File: src/rtl/cfg_pkg.sv
// Shared types and constants for the configuration loader and its strobe decoder.
package cfg_pkg;

  typedef enum logic [1:0] {
    IDLE = 2'd0,
    LOAD = 2'd1,
    DONE = 2'd2
  } cfg_state_e;

  // Field codes: order in which a block's config registers are written.
  localparam logic [1:0] FLD_X  = 2'd0;
  localparam logic [1:0] FLD_Y  = 2'd1;
  localparam logic [1:0] FLD_AB = 2'd2;
  localparam logic [1:0] FLD_CX = 2'd3;

  localparam int CFG_BYTES_PER_BLOCK = 4;

endpackage

File: src/rtl/cfg_strobe_decode.sv
// Registered decoder: turns an accepted (block, field) pair into a single
// one-cycle strobe bit on one of the four per-block write-enable vectors.
module cfg_strobe_decode
  import cfg_pkg::*;
#(
  parameter int NUM_BLOCKS = 8,
  parameter int BLK_W      = (NUM_BLOCKS > 1) ? $clog2(NUM_BLOCKS) : 1
) (
  input  logic                  clk,
  input  logic                  rst_n,
  input  logic                  accept,
  input  logic [BLK_W-1:0]      blk_idx,
  input  logic [1:0]            fld_idx,
  output logic [NUM_BLOCKS-1:0] set_x,
  output logic [NUM_BLOCKS-1:0] set_y,
  output logic [NUM_BLOCKS-1:0] set_ab,
  output logic [NUM_BLOCKS-1:0] set_cx
);

  logic [NUM_BLOCKS-1:0] blk_onehot;

  // One-hot position of the block currently being written.
  always_comb begin
    blk_onehot = NUM_BLOCKS'(1) << blk_idx;
  end

  // Strobes default low every cycle; reset drops any strobe in flight.
  always_ff @(posedge clk or negedge rst_n) begin
    if (!rst_n) begin
      set_x  <= '0;
      set_y  <= '0;
      set_ab <= '0;
      set_cx <= '0;
    end else begin
      set_x  <= '0;
      set_y  <= '0;
      set_ab <= '0;
      set_cx <= '0;
      if (accept) begin
        case (fld_idx)
          FLD_X:   set_x  <= blk_onehot;
          FLD_Y:   set_y  <= blk_onehot;
          FLD_AB:  set_ab <= blk_onehot;
          default: set_cx <= blk_onehot;
        endcase
      end
    end
  end

endmodule

File: src/rtl/cfg_loader.sv
// Configuration sequencer: accepts a byte stream and writes each byte into the
// next block/field of the fabric, holding the fabric disabled until the whole
// array has been loaded.
module cfg_loader
  import cfg_pkg::*;
#(
  parameter int NUM_BLOCKS = 8,
  parameter int BLK_W      = (NUM_BLOCKS > 1) ? $clog2(NUM_BLOCKS) : 1
) (
  input  logic                  clk,
  input  logic                  rst_n,
  input  logic                  start,
  input  logic                  abort,
  input  logic [7:0]            in_data,
  input  logic                  in_valid,
  output logic                  in_ready,
  output logic [7:0]            cfg_in,
  output logic [NUM_BLOCKS-1:0] set_x,
  output logic [NUM_BLOCKS-1:0] set_y,
  output logic [NUM_BLOCKS-1:0] set_ab,
  output logic [NUM_BLOCKS-1:0] set_cx,
  output logic                  busy,
  output logic                  done,
  output logic                  fabric_en
);

  cfg_state_e       state;
  logic [BLK_W-1:0] blk_idx;
  logic [1:0]       fld_idx;
  logic             accept;
  logic             last_byte;

  // abort gates in_ready so a byte presented in the abort cycle is never taken.
  assign in_ready  = (state == LOAD) && !abort;
  assign accept    = in_valid && in_ready;
  assign last_byte = (blk_idx == BLK_W'(NUM_BLOCKS - 1)) && (fld_idx == FLD_CX);

  // Load FSM with block/field counters and registered status outputs.
  always_ff @(posedge clk or negedge rst_n) begin
    if (!rst_n) begin
      state     <= IDLE;
      blk_idx   <= '0;
      fld_idx   <= '0;
      busy      <= 1'b0;
      done      <= 1'b0;
      fabric_en <= 1'b0;
    end else begin
      case (state)
        IDLE, DONE: begin
          if (start) begin
            state     <= LOAD;
            blk_idx   <= '0;
            fld_idx   <= '0;
            busy      <= 1'b1;
            done      <= 1'b0;
            fabric_en <= 1'b0;
          end
        end
        LOAD: begin
          if (abort) begin
            state   <= IDLE;
            blk_idx <= '0;
            fld_idx <= '0;
            busy    <= 1'b0;
          end else if (accept) begin
            if (last_byte) begin
              state     <= DONE;
              blk_idx   <= '0;
              fld_idx   <= '0;
              busy      <= 1'b0;
              done      <= 1'b1;
              fabric_en <= 1'b1;
            end else begin
              fld_idx <= fld_idx + 2'd1;
              if (fld_idx == FLD_CX) begin
                blk_idx <= blk_idx + BLK_W'(1);
              end
            end
          end
        end
        default: begin
          state <= IDLE;
          busy  <= 1'b0;
        end
      endcase
    end
  end

  // Config byte register; holds its value between accepted bytes.
  always_ff @(posedge clk or negedge rst_n) begin
    if (!rst_n) begin
      cfg_in <= 8'h00;
    end else if (accept) begin
      cfg_in <= in_data;
    end
  end

  cfg_strobe_decode #(
    .NUM_BLOCKS (NUM_BLOCKS),
    .BLK_W      (BLK_W)
  ) u_strobe_decode (
    .clk     (clk),
    .rst_n   (rst_n),
    .accept  (accept),
    .blk_idx (blk_idx),
    .fld_idx (fld_idx),
    .set_x   (set_x),
    .set_y   (set_y),
    .set_ab  (set_ab),
    .set_cx  (set_cx)
  );

endmodule

File: config.mk
export PLATFORM = ihp-sg13g2
export DESIGN_NAME = cfg_loader
export DESIGN_NICKNAME = d
export VERILOG_FILES = /design/src/rtl/cfg_pkg.sv /design/src/rtl/cfg_strobe_decode.sv /design/src/rtl/cfg_loader.sv
export SDC_FILE = /design/constraint.sdc
export NUM_CORES = 1
export LEC_CHECK = 0
export BUFFER_PORTS_ARGS = -buffer_cell sg13g2_buf_2
export CORE_MARGIN = 20
export CORE_UTILIZATION = 45
export DETAILED_ROUTE_END_ITERATION = 16
export HOLD_SLACK_MARGIN = 0.15
export PLACE_DENSITY = 0.7
export SYNTH_ARGS = -nofsm -noshare
export SYNTH_HDL_FRONTEND = slang
export SYNTH_SLANG_ARGS = --single-unit
File: constraint.sdc
create_clock -name clk -period 1.6 [get_ports clk]
set_clock_uncertainty 0.2 [all_clocks]
set_input_delay 0.24 -clock clk [delete_from_list [all_inputs] [get_ports clk]]
set_output_delay 0.24 -clock clk [all_outputs]
set_load 0.02 [all_outputs]
File: ihp-sg13g2_excerpts/config.mk
# From ihp-sg13g2/config.mk (excerpt)
# A value set with ?= is a default, which the design's own settings replace.
export DONT_USE_CELLS += \
sg13g2_lgcp_1 \
sg13g2_sighold \
sg13g2_slgcp_1 \
sg13g2_dfrbp_2
export IO_PLACER_V ?= Metal2
export IO_PLACER_H ?= Metal3
export MIN_ROUTING_LAYER    ?= Metal2
export MAX_ROUTING_LAYER    ?= Metal5
File: ihp-sg13g2_excerpts/tech.lef
# From ihp-sg13g2/lef/sg13g2_tech.lef (excerpt)
LAYER Metal2
  TYPE ROUTING ;
  DIRECTION VERTICAL ;
  PITCH 0.48 ;
  WIDTH 0.20 ;
END Metal2
LAYER Metal3
  TYPE ROUTING ;
  DIRECTION HORIZONTAL ;
  PITCH 0.42 ;
  WIDTH 0.20 ;
END Metal3
LAYER Metal4
  TYPE ROUTING ;
  DIRECTION VERTICAL ;
  PITCH 0.48 ;
  WIDTH 0.20 ;
END Metal4
LAYER Metal5
  TYPE ROUTING ;
  DIRECTION HORIZONTAL ;
  PITCH 0.42 ;
  WIDTH 0.20 ;
END Metal5
# From ihp-sg13g2/lef/sg13g2_stdcell.lef (excerpt)
SITE CoreSite
  CLASS CORE ;
  SIZE 0.48 BY 3.78 ;
END CoreSite
File: ihp-sg13g2_excerpts/setRC.tcl
# From ihp-sg13g2/setRC.tcl (excerpt)
# Resistance in kohm and capacitance in pF, per um of wire. Final timing uses extracted values instead.
set_layer_rc -layer Metal2 -resistance 2.53519E-03 -capacitance 1.69121E-04
set_layer_rc -layer Metal3 -resistance 1.54329E-03 -capacitance 1.82832E-04
set_layer_rc -layer Metal4 -resistance 6.31424E-04 -capacitance 1.66454E-04
set_layer_rc -layer Metal5 -resistance 6.84051E-04 -capacitance 8.57431E-05
set_wire_rc -signal -resistance 2.07259E-03 -capacitance 1.73072E-04
set_wire_rc -clock -resistance 2.48603E-03 -capacitance 1.44812E-04
File: ihp-sg13g2_excerpts/cells.lib
/* An excerpt, not the whole library; the values are those that the flow read. Cells: for some kinds
   of gate, the type with the most total area after synthesis of run 1. It also covers part of the
   worst setup path after layout of run 1. Some of that path's arcs have their delay table, with
   only the index points near the path's slews and loads. Of an arc's conditions, only those that
   set its delay on the path are kept. Other cells, attributes and tables are omitted. */
/* ihp-sg13g2/lib/sg13g2_stdcell_typ_1p20V_25C.lib */
library (sg13g2_stdcell_typ_1p20V_25C) {
  delay_model : table_lookup;
  capacitive_load_unit (1,pf);
  leakage_power_unit : "1pW";
  time_unit : "1ns";
  voltage_unit : "1V";
  nom_temperature : 25;
  nom_voltage : 1.2;
  operating_conditions (sg13g2_stdcell_typ_1p20V_25C) {
    process : 1;
    temperature : 25;
    voltage : 1.2;
  }
  lu_table_template (TIMING_DELAY_7x7ds1) {
    variable_1 : input_net_transition;
    variable_2 : total_output_net_capacitance;
  }
  cell (sg13g2_a21oi_1) {
    area : 9.072;
    pin (Y) {
      direction : "output";
      function : "!((A1*A2)+B1)";
      timing () {
        related_pin : "A1";
        timing_sense : negative_unate;
        timing_type : combinational;
        cell_fall (TIMING_DELAY_7x7ds1) {
          index_1 ("0.0966, 0.174");
          index_2 ("0.001, 0.0234");
          values ( \
            "0.0686326, 0.176287", \
            "0.0868663, 0.213236" \
          );
        }
      }
      timing () {
        related_pin : "B1";
        timing_sense : negative_unate;
        timing_type : combinational;
        when : "(A1 * !A2)";
        cell_rise (TIMING_DELAY_7x7ds1) {
          index_1 ("0.0186, 0.0966, 0.174");
          index_2 ("0.001, 0.0234");
          values ( \
            "0.0442518, 0.177882", \
            "0.0714742, 0.213119", \
            "0.0880628, 0.246723" \
          );
        }
      }
    }
    pin (A1) {
      direction : "input";
      capacitance : 0.00301392;
    }
    pin (A2) {
      direction : "input";
      capacitance : 0.00304949;
    }
    pin (B1) {
      direction : "input";
      capacitance : 0.00287829;
    }
  }
  cell (sg13g2_buf_2) {
    area : 9.072;
    pin (X) {
      direction : "output";
      function : "A";
      timing () {
        related_pin : "A";
        timing_sense : positive_unate;
        timing_type : combinational;
        cell_rise (TIMING_DELAY_7x7ds1) {
          index_1 ("0.0186, 0.0966, 0.174");
          index_2 ("0.001, 0.0468");
          values ( \
            "0.0560683, 0.126202", \
            "0.0935084, 0.164723", \
            "0.117733, 0.190429" \
          );
        }
      }
    }
    pin (A) {
      direction : "input";
      capacitance : 0.00261926;
    }
  }
  cell (sg13g2_dfrbpq_1) {
    area : 48.9888;
    cell_leakage_power : 510.516;
    pin (Q) {
      direction : "output";
      function : "IQ";
    }
    pin (CLK) {
      direction : "input";
      capacitance : 0.00276968;
    }
    pin (D) {
      direction : "input";
      capacitance : 0.00141962;
    }
    pin (RESET_B) {
      direction : "input";
      capacitance : 0.00508666;
    }
    ff (IQ,IQN) {
      clear : "RESET_B'";
      clocked_on : "CLK";
      next_state : "D";
    }
  }
  cell (sg13g2_dlygate4sd3_1) {
    area : 16.3296;
    pin (X) {
      direction : "output";
      function : "A";
      timing () {
        related_pin : "A";
        timing_sense : positive_unate;
        timing_type : combinational;
        cell_rise (TIMING_DELAY_7x7ds1) {
          index_1 ("0.0186, 0.0966");
          index_2 ("0.001, 0.0234");
          values ( \
            "0.345051, 0.422955", \
            "0.385669, 0.463611" \
          );
        }
      }
    }
    pin (A) {
      direction : "input";
      capacitance : 0.00150175;
    }
  }
  cell (sg13g2_mux2_1) {
    area : 18.144;
    cell_leakage_power : 246.339;
    pin (X) {
      direction : "output";
      function : "(!S*A0)+(S*A1)";
    }
    pin (A0) {
      direction : "input";
      capacitance : 0.00278055;
    }
    pin (A1) {
      direction : "input";
      capacitance : 0.00288461;
    }
    pin (S) {
      direction : "input";
      capacitance : 0.00505031;
    }
  }
  cell (sg13g2_nand2_1) {
    area : 7.2576;
    cell_leakage_power : 81.2456;
    pin (Y) {
      direction : "output";
      function : "!(A*B)";
    }
    pin (A) {
      direction : "input";
      capacitance : 0.00288593;
    }
    pin (B) {
      direction : "input";
      capacitance : 0.00297812;
    }
  }
  cell (sg13g2_nand3_1) {
    area : 9.072;
    pin (Y) {
      direction : "output";
      function : "!(A*B*C)";
      timing () {
        related_pin : "C";
        timing_sense : negative_unate;
        timing_type : combinational;
        cell_fall (TIMING_DELAY_7x7ds1) {
          index_1 ("0.0186, 0.0966, 0.174");
          index_2 ("0.001, 0.0234");
          values ( \
            "0.0571511, 0.192513", \
            "0.0828929, 0.223763", \
            "0.099889, 0.250183" \
          );
        }
      }
    }
    pin (A) {
      direction : "input";
      capacitance : 0.00287977;
    }
    pin (B) {
      direction : "input";
      capacitance : 0.00300949;
    }
    pin (C) {
      direction : "input";
      capacitance : 0.00297917;
    }
  }
  cell (sg13g2_nor2_1) {
    area : 7.2576;
    cell_leakage_power : 82.9235;
    pin (Y) {
      direction : "output";
      function : "!(A+B)";
      timing () {
        related_pin : "B";
        timing_sense : negative_unate;
        timing_type : combinational;
        cell_rise (TIMING_DELAY_7x7ds1) {
          index_1 ("0.0186, 0.0966");
          index_2 ("0.001, 0.0234");
          values ( \
            "0.0354437, 0.167884", \
            "0.0583183, 0.203188" \
          );
        }
      }
    }
    pin (A) {
      direction : "input";
      capacitance : 0.00304068;
    }
    pin (B) {
      direction : "input";
      capacitance : 0.00291906;
    }
  }
  cell (sg13g2_o21ai_1) {
    area : 9.072;
    cell_leakage_power : 126.64;
    pin (Y) {
      direction : "output";
      function : "!((A1+A2)*B1)";
    }
    pin (A1) {
      direction : "input";
      capacitance : 0.00337155;
    }
    pin (A2) {
      direction : "input";
      capacitance : 0.0033406;
    }
    pin (B1) {
      direction : "input";
      capacitance : 0.00320963;
    }
  }
}
Word level (Yosys, flattened, before mapping)
Cells that the tools add are included.
- register bits: 49
- bits in latches: 0
- bits in writable memories: 0
- bits in read-only memories: 0
- bits of input ports: 13
- output and inout bits: 44
- memories kept: 0
- add/sub/neg operators: 2
- $mul: 0
- divide/modulo/power cells: 0
- magnitude comparators: 0
- equality and inequality tests: 13
- shift-type cells: 1
- multiplexer cells: 34
- bitwise operators: 0
- reduce and logical (&&, ||, !) cells: 13
- operators with widths (operator ; count):
    8-bit 2-to-1 mux ; 8
    2-bit 2-to-1 mux ; 8
    3-bit 2-to-1 mux ; 5
    1-bit 2-to-1 mux ; 8
    2-bit != test, second input constant ; 4
    2-bit case mux with 2 select lines ; 2
    1-bit by 3-bit << shifter with 8-bit output, first input constant ; 1
    2-bit == test, second input constant ; 3
    3-bit != test, second input constant ; 2
    3-bit case mux with 2 select lines ; 1
    3-bit AND reduction ; 2
    5-bit AND reduction ; 1
    2-bit by 1-bit == test with 1-bit output, second input constant ; 2
    2-bit zero test ; 2
    4-bit by 3-bit != test with 1-bit output, second input constant ; 1
    1-bit case mux with 2 select lines ; 2
    4-bit AND reduction ; 1
    3-bit by 1-bit adder with 3-bit output, second input constant ; 1
    3-bit == test, second input constant ; 1
    1-bit logical AND ; 3
    3-bit OR reduction ; 1
    2-bit by 1-bit adder with 2-bit output, second input constant ; 1
    2-bit nonzero test ; 1
    2-bit OR reduction ; 1
    1-bit zero test ; 1

Logic depth before layout (Yosys ltp)
Gate-level depths: netlist of run 1.
- word-level depth: 6
- gate-level depth with buffers: 6
- gate-level depth less buffers: 5

Cells and area by module
From an unflattened synthesis of run 1, not the netlist that was laid out.
- cell total of the unflattened synthesis: 140
- area total of the unflattened synthesis: 3438.3 µm²
- by module, submodules not included (module ; times used ; cells an instance ; area an instance (µm²) ; seq. area each (µm²)):
    cfg_strobe_decode ; 1 ; 79 ; 2112.0 ; 1567.6
    cfg_loader ; 1 ; 61 ; 1326.3 ; 783.8

Worst setup path after synthesis of run 1
OpenSTA, ideal clock, no wires.
- path kind: register -> register
- from: register state[0]
- to: register u_strobe_decode.set_ab[7]
- data arrival time: 0.906 ns
- data required time: 1.275 ns
- slack: 0.368 ns
- cell stages (with the launch flop): 7
- buffers on the path: 2
- cell sequence: dfrbpq_1 nor2b_2 nand3_1 buf_4 or3_1 buf_4 nor2_2
- longest elaborated chain between the ends: 4
- RTL lines (item ; line ; source):
    from (decl) ; cfg_loader.sv:27 ; cfg_state_e state;
    from (signal assigned) ; cfg_loader.sv:41 ; state <= IDLE;
    from (signal assigned) ; cfg_loader.sv:51 ; state <= LOAD;
    from (signal assigned) ; cfg_loader.sv:61 ; state <= IDLE;
    2-bit by 1-bit == test with 1-bit output ; cfg_loader.sv:34 ; assign in_ready = (state == LOAD) && !abort;
    1-bit logical AND ; cfg_loader.sv:34 ;
    1-bit logical AND ; cfg_loader.sv:35 ; assign accept = in_valid && in_ready;
    8-bit 2-to-1 mux ; cfg_strobe_decode.sv:39 ; if (accept) begin
    to (signal assigned) ; cfg_strobe_decode.sv:43 ; FLD_AB: set_ab <= blk_onehot;
    to (decl) ; cfg_strobe_decode.sv:16 ; output logic [NUM_BLOCKS-1:0] set_ab,
No other way between the ends.
A chain may end at the register's enable or synchronous reset.

Final worst setup path of run 1
- from: input in_valid
- to: register state[1]
- longest elaborated chain between the ends: 3
- RTL lines (item ; line ; source):
    from (decl) ; cfg_loader.sv:15 ; input logic in_valid,
    1-bit logical AND ; cfg_loader.sv:35 ;
    3-bit != test (no line) ; n/a ;
    3-bit AND reduction (no line) ; n/a ;
No other way between the ends.

Cells and area after synthesis of run 1, for the excerpt's cell types
- cells by type (cell ; count ; area (µm²)):
    dfrbpq_1 ; 48 ; 2351.5
    nor2_1 ; 26 ; 188.7
    mux2_1 ; 8 ; 145.2
    nand2_1 ; 10 ; 72.6
    o21ai_1 ; 6 ; 54.4
    nand3_1 ; 4 ; 36.3
    a21oi_1 ; 3 ; 27.2
    buf_2 ; 3 ; 27.2
    types not in the excerpt (16) ; 37 ; 371.9
    total ; 145 ; 3275.0

Slew, load and delay along the final worst setup path of run 1
With extracted wires. A load is pins plus wire; the timer also models wire resistance, so a delay can differ from the table's value at that load.
- path kind: input -> register
- arrival at the input port: 0.2400 ns
- arcs (cell ; pins ; edge in and out ; input wire delay (ns) ; input transition (ns) ; fanout ; load capacitance (pF) ; arc delay (ns) ; arrival at the output (ns)):
    dlygate4sd3_1 ; A to X ; rise to rise ; 0.0000 ; 0.0001 ; 1 ; 0.0036 ; 0.3445 ; 0.5846
    buf_2 ; A to X ; rise to rise ; 0.0000 ; 0.0368 ; 5 ; 0.0211 ; 0.0955 ; 0.6801
    nand3_1 ; C to Y ; rise to fall ; 0.0003 ; 0.0531 ; 1 ; 0.0036 ; 0.0846 ; 0.7650
    nor2_1 ; B to Y ; fall to rise ; 0.0000 ; 0.0659 ; 2 ; 0.0105 ; 0.1089 ; 0.8739
    a21oi_1 ; A1 to Y ; rise to fall ; 0.0001 ; 0.1104 ; 1 ; 0.0068 ; 0.1007 ; 0.9746
    a21oi_1 ; B1 to Y ; fall to rise ; 0.0001 ; 0.0711 ; 1 ; 0.0035 ; 0.0781 ; 1.0528
    dlygate4sd3_1 ; A to X ; rise to rise ; 0.0000 ; 0.0632 ; 1 ; 0.0027 ; 0.3743 ; 1.4272
- data arrival time: 1.4272 ns
- data required time: 1.5145 ns
- slack: 0.0873 ns

==> results of run 1 <==
-- Yosys cell counts --
library cell | n | area (sq um)
nor3_1 | 2 | 18.1
a21o_1 | 3 | 38.1
nor2b_1 | 2 | 18.1
nor2_2 | 8 | 87.1
nand3b_1 | 1 | 12.7
nand2b_1 | 3 | 27.2
a22oi_1 | 1 | 10.8
and2_1 | 1 | 9.07
nor2_1 | 26 | 189
dfrbpq_1 | 48 | 2350
a21oi_1 | 3 | 27.2
nor2b_2 | 1 | 12.7
buf_4 | 2 | 29.0
buf_1 | 2 | 14.5
nand2_1 | 10 | 72.6
or2_1 | 2 | 18.1
inv_1 | 4 | 21.8
o21ai_1 | 6 | 54.4
nand3_1 | 4 | 36.3
or3_1 | 2 | 25.4
inv_2 | 1 | 7.26
nand4_1 | 2 | 21.8
buf_2 | 3 | 27.2
mux2_1 | 8 | 145
-- critical path: stages --
cell and delay (ps):
dlygate4sd3_1 340, buf_2 100, nand3_1 80, nor2_1 110, a21oi_1 100, a21oi_1 80
dlygate4sd3_1 370
-- registers in the layout, summed over array words and instances (netlist names) --
signal	count
blk_idx	3
cfg_in	8
fabric_en	1
fld_idx	2
state	2
u_strobe_decode.set_ab	8
u_strobe_decode.set_cx	8
u_strobe_decode.set_x	8
u_strobe_decode.set_y	8
-- layout make-up --
type	instances	area, sq um
clock buffer	9	131
fill	332	2410
inverter	5	29.0
multi-input combinational	85	824
sequential	48	2350
timing repair buffer	94	996
-- worst min-delay path by stage --
stage                     startpoint         end  slack, ps  cells past startpoint
final                     fld_idx[1]  fld_idx[1]        160                      2
after global routing      fld_idx[1]  fld_idx[1]        190                      2
after CTS                 fld_idx[1]  fld_idx[1]        160                      2
after global placement      state[1]    state[1]         90                      2
after floorplan             state[1]    state[1]         80                      2
after detailed placement    state[1]    state[1]        100                      2
-- through the flow --
step / total power, mW / instance area [sq um]
floorplan: 1.85 / 3270
global placement: 1.95 / 3810
detailed placement: 1.95 / 3810
CTS: 2.48 / 4320
global route: 2.54 / 4330
finish: 2.46 / 4330
-- repair_timing --
action,4_1_cts,5_1_grt
hold buffers,23,0
gates resized for setup,0,0
endpoints found under the hold margin,22,0
setup buffers,0,2
endpoints found under the setup margin,0,1
-- power breakdown --
| group | switching [mW] | total [mW] | internal, mW |
|---|---|---|---|
| registers | 0.0235 | 1.73 | 1.71 |
| clock network | 0.234 | 0.440 | 0.206 |
| logic | 0.126 | 0.292 | 0.166 |
-- kinds of logic (layout without fill, tap and decap cells) --
kind of cell / after synthesis / after routing / share of synthesized area, %
flops: 48 / 48 / 71.8
mux: 8 / 8 / 4.43
simple gates: 64 / 64 / 16.7
compound gates: 13 / 13 / 3.99
buf+inv: 12 / 108 / 3.05
-- per-layer routing --
metal	global-route usage, %	up-vias
Metal1	-	701
Metal2	14.9	610
Metal3	8.00	23
Metal4	0	0
Metal5	0	-
==> results.cfg, run 1 <==
[floorplanning]
coreArea_sq_um = 6740
fp.dieW_microns = 125
num_io_pins = 57
die_area_sq_um = 15700
die_h_microns = 125
rows = 21
num_tap_cells = 0
initial_utilization_pct = 48.6

[placement]
place_ws_ps = 308
place.gp.congestion = 0.512
portBuffers = 56
hpwl_microns = 4630
dp.cells = 207

[route]
dr.pass1.iters = 4
wirelength_microns = 6090
num_vias = 1334
wl_metal2_microns = 3480
dr_wl_metal3_microns = 2540
drtAntennaViolNets = 0
drt-initial-drc-count = 29
drcViolationCount = 0
wl_per_cell_microns = 25.3
drt-vias-per-instance = 5.54
wl_metal4_microns = 73
top_layer = Metal4

[global_route]
antenna_found_initial = 0
grt_max_degree = 9
grt-ovfl-total = 0
grt_pass1_wl_microns = 9350
grt_pass1_vias = 1408
grt.total_usage_pct = 5.51

[yosys]
ys_seq_elements = 48
syn-num-nets = 158
yosysWarnings = 1
synth_cell_types = 24
ys_seq_area_share_pct = 71.8
syn_inst = 145
netlist_area_sq_um = 3270
avgSynthCellArea_sq_um = 22.6

[clock_tree]
cts_buffers = 9
cts_max_level = 3
root_buffer = buf_4
insertion_delay_ps = 230
tritoncts = built
cts_buffer_depth = 2
cts.sinks = 48
clk_pin_slew_ps = 40

[critical_path]
r2r-start = blk_idx[1]
crit_arrival_ps = 1430
critical_path_required_ps = 1510
crit_fanout = 5
reg2reg_slack_ps = 190
crit_start = in_valid
crit_type = in2reg
cp-end-kind = flip-flop
r2r_cells = 5
timing.rr.end = state[1]
cp-endpoint = state[1]
crit_path_start_kind = input port

[sta]
layout_setup_ws_ps = 87.3
whs_ps = 163
max_freq_mhz = 661
period_share_pct = 94.5
final_max_slew_viol_count = 0
drv_fanout = 0
worst_pin_slew_ps = 269
setup_viol = 0
fin_crit_ps = 1510
rsz0062_at_grt = false
hold_viol = 0
slew_headroom_pct = 89.3
setup_tns_ps = 0

[outcome]
outcome = finished clean

[layout]
drive_gt1_share_pct = 32.0
final_common_cell = buf_2
mostFrequentLayoutCells = buf_2, dfrbpq_1, nor2_1
postLayoutCoreUtil_pct = 64.2
syn_to_final_growth_pct = 32.2
layout.nets = 256
diodes = 0
stdcell_count = 241

[pwr]
p_leak_nw = 181
p_per_area_nw_per_um2 = 569
ir_drop_mv = 3.40

[job]
maxCapViolations = 0

[worst_hold_path]
hp-class = reg2reg
Power figures use the tool's default switching activity.
==> inputs of run 2 (changes only) <==
==> constraint.sdc (replaced) <==
create_clock -name clk -period 1.6 [get_ports clk]
set_clock_uncertainty 0.2 [all_clocks]
set_input_delay 0.4 -clock clk [delete_from_list [all_inputs] [get_ports clk]]
set_output_delay 0.4 -clock clk [all_outputs]
set_load 0.02 [all_outputs]
==> run 2 against run 1 <==
  * Worst hold slack worse by 8.7 ps
  * Via count is 6.7% lower
  * First-iteration DRC count grew 69%
  * Count of clock-buffer cells in the layout stayed put
  * Flip-flop and latch count unchanged
  * Sequential share of layout area is 2.1 points higher
  * Sequential power about the same
  * Combinational power down 5%
  * Core utilization shrank 2.4 points
  * Final area shrank 3.8%
  * Non-clock buffer count is 12 lower
  * Critical path type is now reg2out
  * Largest cell class unchanged
==> results.cfg, run 2 (synthesized netlist as in run 1, its figures left out) <==
[placement]
place.gp.congestion = 0.513
place_ws_ps = 166
hpwl_microns = 4580
dp.cells = 207
placed_area_sq_um = 3820
portBuffers = 56

[floorplanning]
coreArea_sq_um = 6740
die_h_microns = 125
num_tap_cells = 0
fp.dieW_microns = 125
initial_utilization_pct = 48.6
rows = 21
die_area_sq_um = 15700
num_io_pins = 57

[layout]
layout.nets = 244
syn_to_final_growth_pct = 27.3
nFillCells = 344
final_area_sq_um = 4170
final_common_cell = buf_2
stdcell_count = 229
mostFrequentLayoutCells = buf_2, dfrbpq_1, nor2_1
drive_gt1_share_pct = 33.6
postLayoutCoreUtil_pct = 61.8
diodes = 0

[pwr]
clkPwrFrac_pct = 17.9
ir_drop_mv = 3.17
comb_power_share_pct = 11.3
total_power_mw = 2.45
switching_power_mw = 0.383
p_per_area_nw_per_um2 = 588
p_sw_share_pct = 15.6
internal-power_mw = 2.07
p_leak_nw = 188
seq_power_share_pct = 70.7

[critical_path]
crit_fanout = 5
crit_path_max_incr_delay_ps = 230
critPathTopFamily = simple AND/OR/NAND/NOR gates
critical_path_required_ps = 1000
crit_arrival_ps = 910
reg2reg_slack_ps = 280
crit_type = reg2out
path_buf_inv = 2
crit_path_start_kind = flip-flop
cp-end-kind = primary output
crit_chain = nor2b_2 > nand2_1 > inv_2 > buf_2
cp_slowest_cell = dfrbpq_1

[clock_tree]
cts_max_level = 3
clk_pin_slew_ps = 40
cts.sinks = 48
cts_buffers = 9
cts_resized = 0
cts_buffer_depth = 2
insertion_delay_ps = 220
tritoncts = built
root_buffer = buf_4

[route]
wirelength_microns = 6010
drt-initial-drc-count = 49
num_vias = 1245
drt-vias-per-instance = 5.44
wl_per_cell_microns = 26.2
dr.pass1.iters = 4
drtAntennaViolNets = 0
drcViolationCount = 0

[sta]
setup_tns_ps = 0
whs_ps = 154
setup_viol = 0
worst_pin_slew_ps = 268
layout_setup_ws_ps = 89.6
hold_viol = 0
max_freq_mhz = 662
period_share_pct = 94.4
fin_crit_ps = 1510
slew_headroom_pct = 89.3
rsz0062_at_grt = false
drv_fanout = 0
final_max_slew_viol_count = 0

[outcome]
outcome = finished clean

[global_route]
antenna_found_initial = 0
grt_pass1_vias = 1390
grt.total_usage_pct = 5.43
grt-ovfl-total = 0
grt_max_degree = 9
grt_pass1_wl_microns = 9190

[worst_hold_path]
hp-class = reg2reg

[job]
maxCapViolations = 0
run 2: cell types whose count changed in the layout (fill, tap and decap cells not counted), sizes merged:
cell / previous run / this run
buf: 80 / 78
dlygate4sd3: 23 / 13
run 2: worst paths after layout:
kind	cells after the start	endpoint	start
min in group asynchronous	1	u_strobe_decode.set_cx[7]	rst_n
worst max-delay path	4	in_ready	state[0]
worst min-delay path	2	fld_idx[1]	fld_idx[1]
worst min register to register	2	fld_idx[1]	fld_idx[1]
worst max register to register	6	u_strobe_decode.set_y[7]	state[0]
max in group asynchronous	3	u_strobe_decode.set_cx[4]	rst_n
run 2: routing by layer:
layer,part of all wire [%],wire (microns),GRT usage [%],up-vias
Metal2,58,3520,14.1,562
Metal3,41,2480,8.34,4
Metal1,-,-,-,679
Metal4,0.17,10,0,0
Metal5,0,0,0,-
run 2: worst reg2reg max path, stage delays in order, from the launching register on:
cell and delay [ps]:
dfrbpq_1 230, nor2b_2 160, nand2_1 120, inv_2 70, nand4_1 150, buf_1 180
nor2_1 80
run 2: layout make-up:
type	count	area, sq um	area share, %
clock buffer	9	131	3.13
multi-input combinational	85	824	19.8
sequential	48	2350	56.4
timing repair buffer	82	833	20.0
inverter	5	29.0	0.697
run 2: power groups by stage:
stage / registers (mW) / clock network [mW] / logic (mW)
finish: 1.73 / 0.440 / 0.277
global route: 1.74 / 0.495 / 0.296
CTS: 1.73 / 0.449 / 0.272
detailed placement: 1.76 / 0 / 0.201
global placement: 1.75 / 0 / 0.197
floorplan: 1.79 / 0 / 0.0666
run 2: what timing repair did:
item | CTS | global route
hold endpoints to repair | 10 | 3
hold buffers | 10 | 3
setup buffers | 0 | 0
==> inputs of run 3 (changes only) <==
--- a/config.mk
+++ b/config.mk
@@ -11,6 +11,7 @@
 export DETAILED_ROUTE_END_ITERATION = 16
 export HOLD_SLACK_MARGIN = 0.15
 export PLACE_DENSITY = 0.7
+export SKIP_CTS_REPAIR_TIMING = 1
 export SYNTH_ARGS = -nofsm -noshare
 export SYNTH_HDL_FRONTEND = slang
 export SYNTH_SLANG_ARGS = --single-unit
==> constraint.sdc (replaced) <==
create_clock -name clk -period 1.39 [get_ports clk]
set_clock_uncertainty 0.2 [all_clocks]
set_input_delay 0.3475 -clock clk [delete_from_list [all_inputs] [get_ports clk]]
set_output_delay 0.3475 -clock clk [all_outputs]
set_load 0.02 [all_outputs]
==> run 3 against run 2 <==
  * Sequential share of layout area is 1.5 points lower
  * Via count is 6.1% higher
  * Non-clock buffer count is 10 higher
  * Die area stayed put
  * First-iteration DRC count is 22% higher
  * Critical path depth stayed put
  * Count of clock-buffer cells in the layout stayed put
  * Critical path type unchanged
==> results.cfg, run 3 (synthesized netlist as in run 1, its figures left out) <==
[placement]
hpwl_microns = 4610
portBuffers = 56
place.gp.congestion = 0.514
dp.cells = 213
placed_area_sq_um = 3880
place_ws_ps = 28.3

[sta]
whs_ps = 125
worst_pin_slew_ps = 247
layout_setup_ws_ps = 38.6
slew_headroom_pct = 90.2
setup_viol = 0
max_freq_mhz = 740
final_max_slew_viol_count = 0
setup_tns_ps = 0
drv_fanout = 0
fin_crit_ps = 1350
hold_viol = 0
period_share_pct = 97.2

[layout]
final_area_sq_um = 4290
drive_gt1_share_pct = 33.9
nFillCells = 346
final_common_cell = buf_2
layout.nets = 254
seq_area_sq_um = 2360
diodes = 0
mostFrequentLayoutCells = buf_2, dfrbpq_1, nor2_1
multi_input_area_sq_um = 827
postLayoutCoreUtil_pct = 63.6
stdcell_count = 239
syn_to_final_growth_pct = 30.9

[critical_path]
reg2reg_slack_ps = 130
crit_chain = nor2b_2 > nand2_2 > inv_2 > buf_8
timing.rr.end = u_strobe_decode.set_cx[0]
r2r-start = state[0]
crit_fanout = 5
crit_type = reg2out
crit_path_start_kind = flip-flop
crit_path_max_incr_delay_ps = 210
r2r_cells = 6
crit_arrival_ps = 800
cp-end-kind = primary output
critical_path_required_ps = 840
cp_slowest_cell = dfrbpq_2

[clock_tree]
cts_max_level = 3
root_buffer = buf_4
insertion_delay_ps = 220
cts_buffer_depth = 2
tritoncts = built
clk_pin_slew_ps = 50
cts_buffers = 9
cts.sinks = 48

[route]
drcViolationCount = 0
drt-vias-per-instance = 5.53
num_vias = 1321
drtAntennaViolNets = 0
drt-initial-drc-count = 60
dr.pass1.iters = 4
wirelength_microns = 6320
wl_per_cell_microns = 26.4

[floorplanning]
die_h_microns = 125
die_area_sq_um = 15700
rows = 21
coreArea_sq_um = 6740
fp.dieW_microns = 125
num_io_pins = 57
initial_utilization_pct = 48.6
num_tap_cells = 0

[global_route]
grt.total_usage_pct = 5.34
grt_pass1_wl_microns = 8980
grt-ovfl-total = 0
antenna_found_initial = 0
grt_max_degree = 9
grt_pass1_vias = 1350

[worst_hold_path]
min_from = cfg_in[1]
hp-class = reg2reg
whs_path_depth = 1
hold_end = cfg_in[1]

[pwr]
ir_drop_mv = 10.6
p_per_area_nw_per_um2 = 655
total_power_mw = 2.81
p_leak_nw = 180

[outcome]
outcome = finished clean

[job]
maxCapViolations = 0
-- run 3: cell types whose count changed in the layout (fill, tap and decap cells not counted), sizes merged --
cell / before / now
buf: 78 / 86
dlygate4sd3: 13 / 15
-- run 3: report_power, final --
| group | switching [mW] | total, mW | internal, mW |
|---|---|---|---|
| logic | 0.141 | 0.298 | 0.157 |
| clock network | 0.274 | 0.512 | 0.238 |
| registers | 0.0317 | 2.00 | 1.97 |
| total | 0.447 | 2.81 | 2.36 |
-- run 3: metal layers --
layer   vias up  global-route usage (%)  routed length [microns]
Metal1      698                       -                        -
Metal2      608                    14.6                     3690
Metal3       15                    7.62                     2570
Metal4        0                  0.0600                       62
Metal5        -                       0                        0
-- run 3: worst max path at each step --
stage,to,slack [ps],depth (start not counted),from
2_1_floorplan,u_strobe_decode.set_ab[7],160,6,state[0]
3_3_place_gp,u_strobe_decode.set_x[2],80,5,abort
3_5_place_dp,u_strobe_decode.set_x[6],30,5,abort
4_1_cts,in_ready,-80,4,state[0]
5_1_grt,in_ready,-10,4,state[0]
6_report,in_ready,40,4,state[0]
-- run 3: area by class of cell --
type / count / area share (%)
Sequential cell: 48 / 54.9
Timing Repair Buffer: 92 / 22.0
Multi-Input combinational cell: 85 / 19.3
Clock buffer: 9 / 3.05
Inverter: 5 / 0.677
-- run 3: worst max-delay path: cells and delay by family, from the launching register on --
family | cells | cell delay, ps
buffers and inverters | 2 | 160
flip-flops | 1 | 210
AND/OR/NAND/NOR | 2 | 210
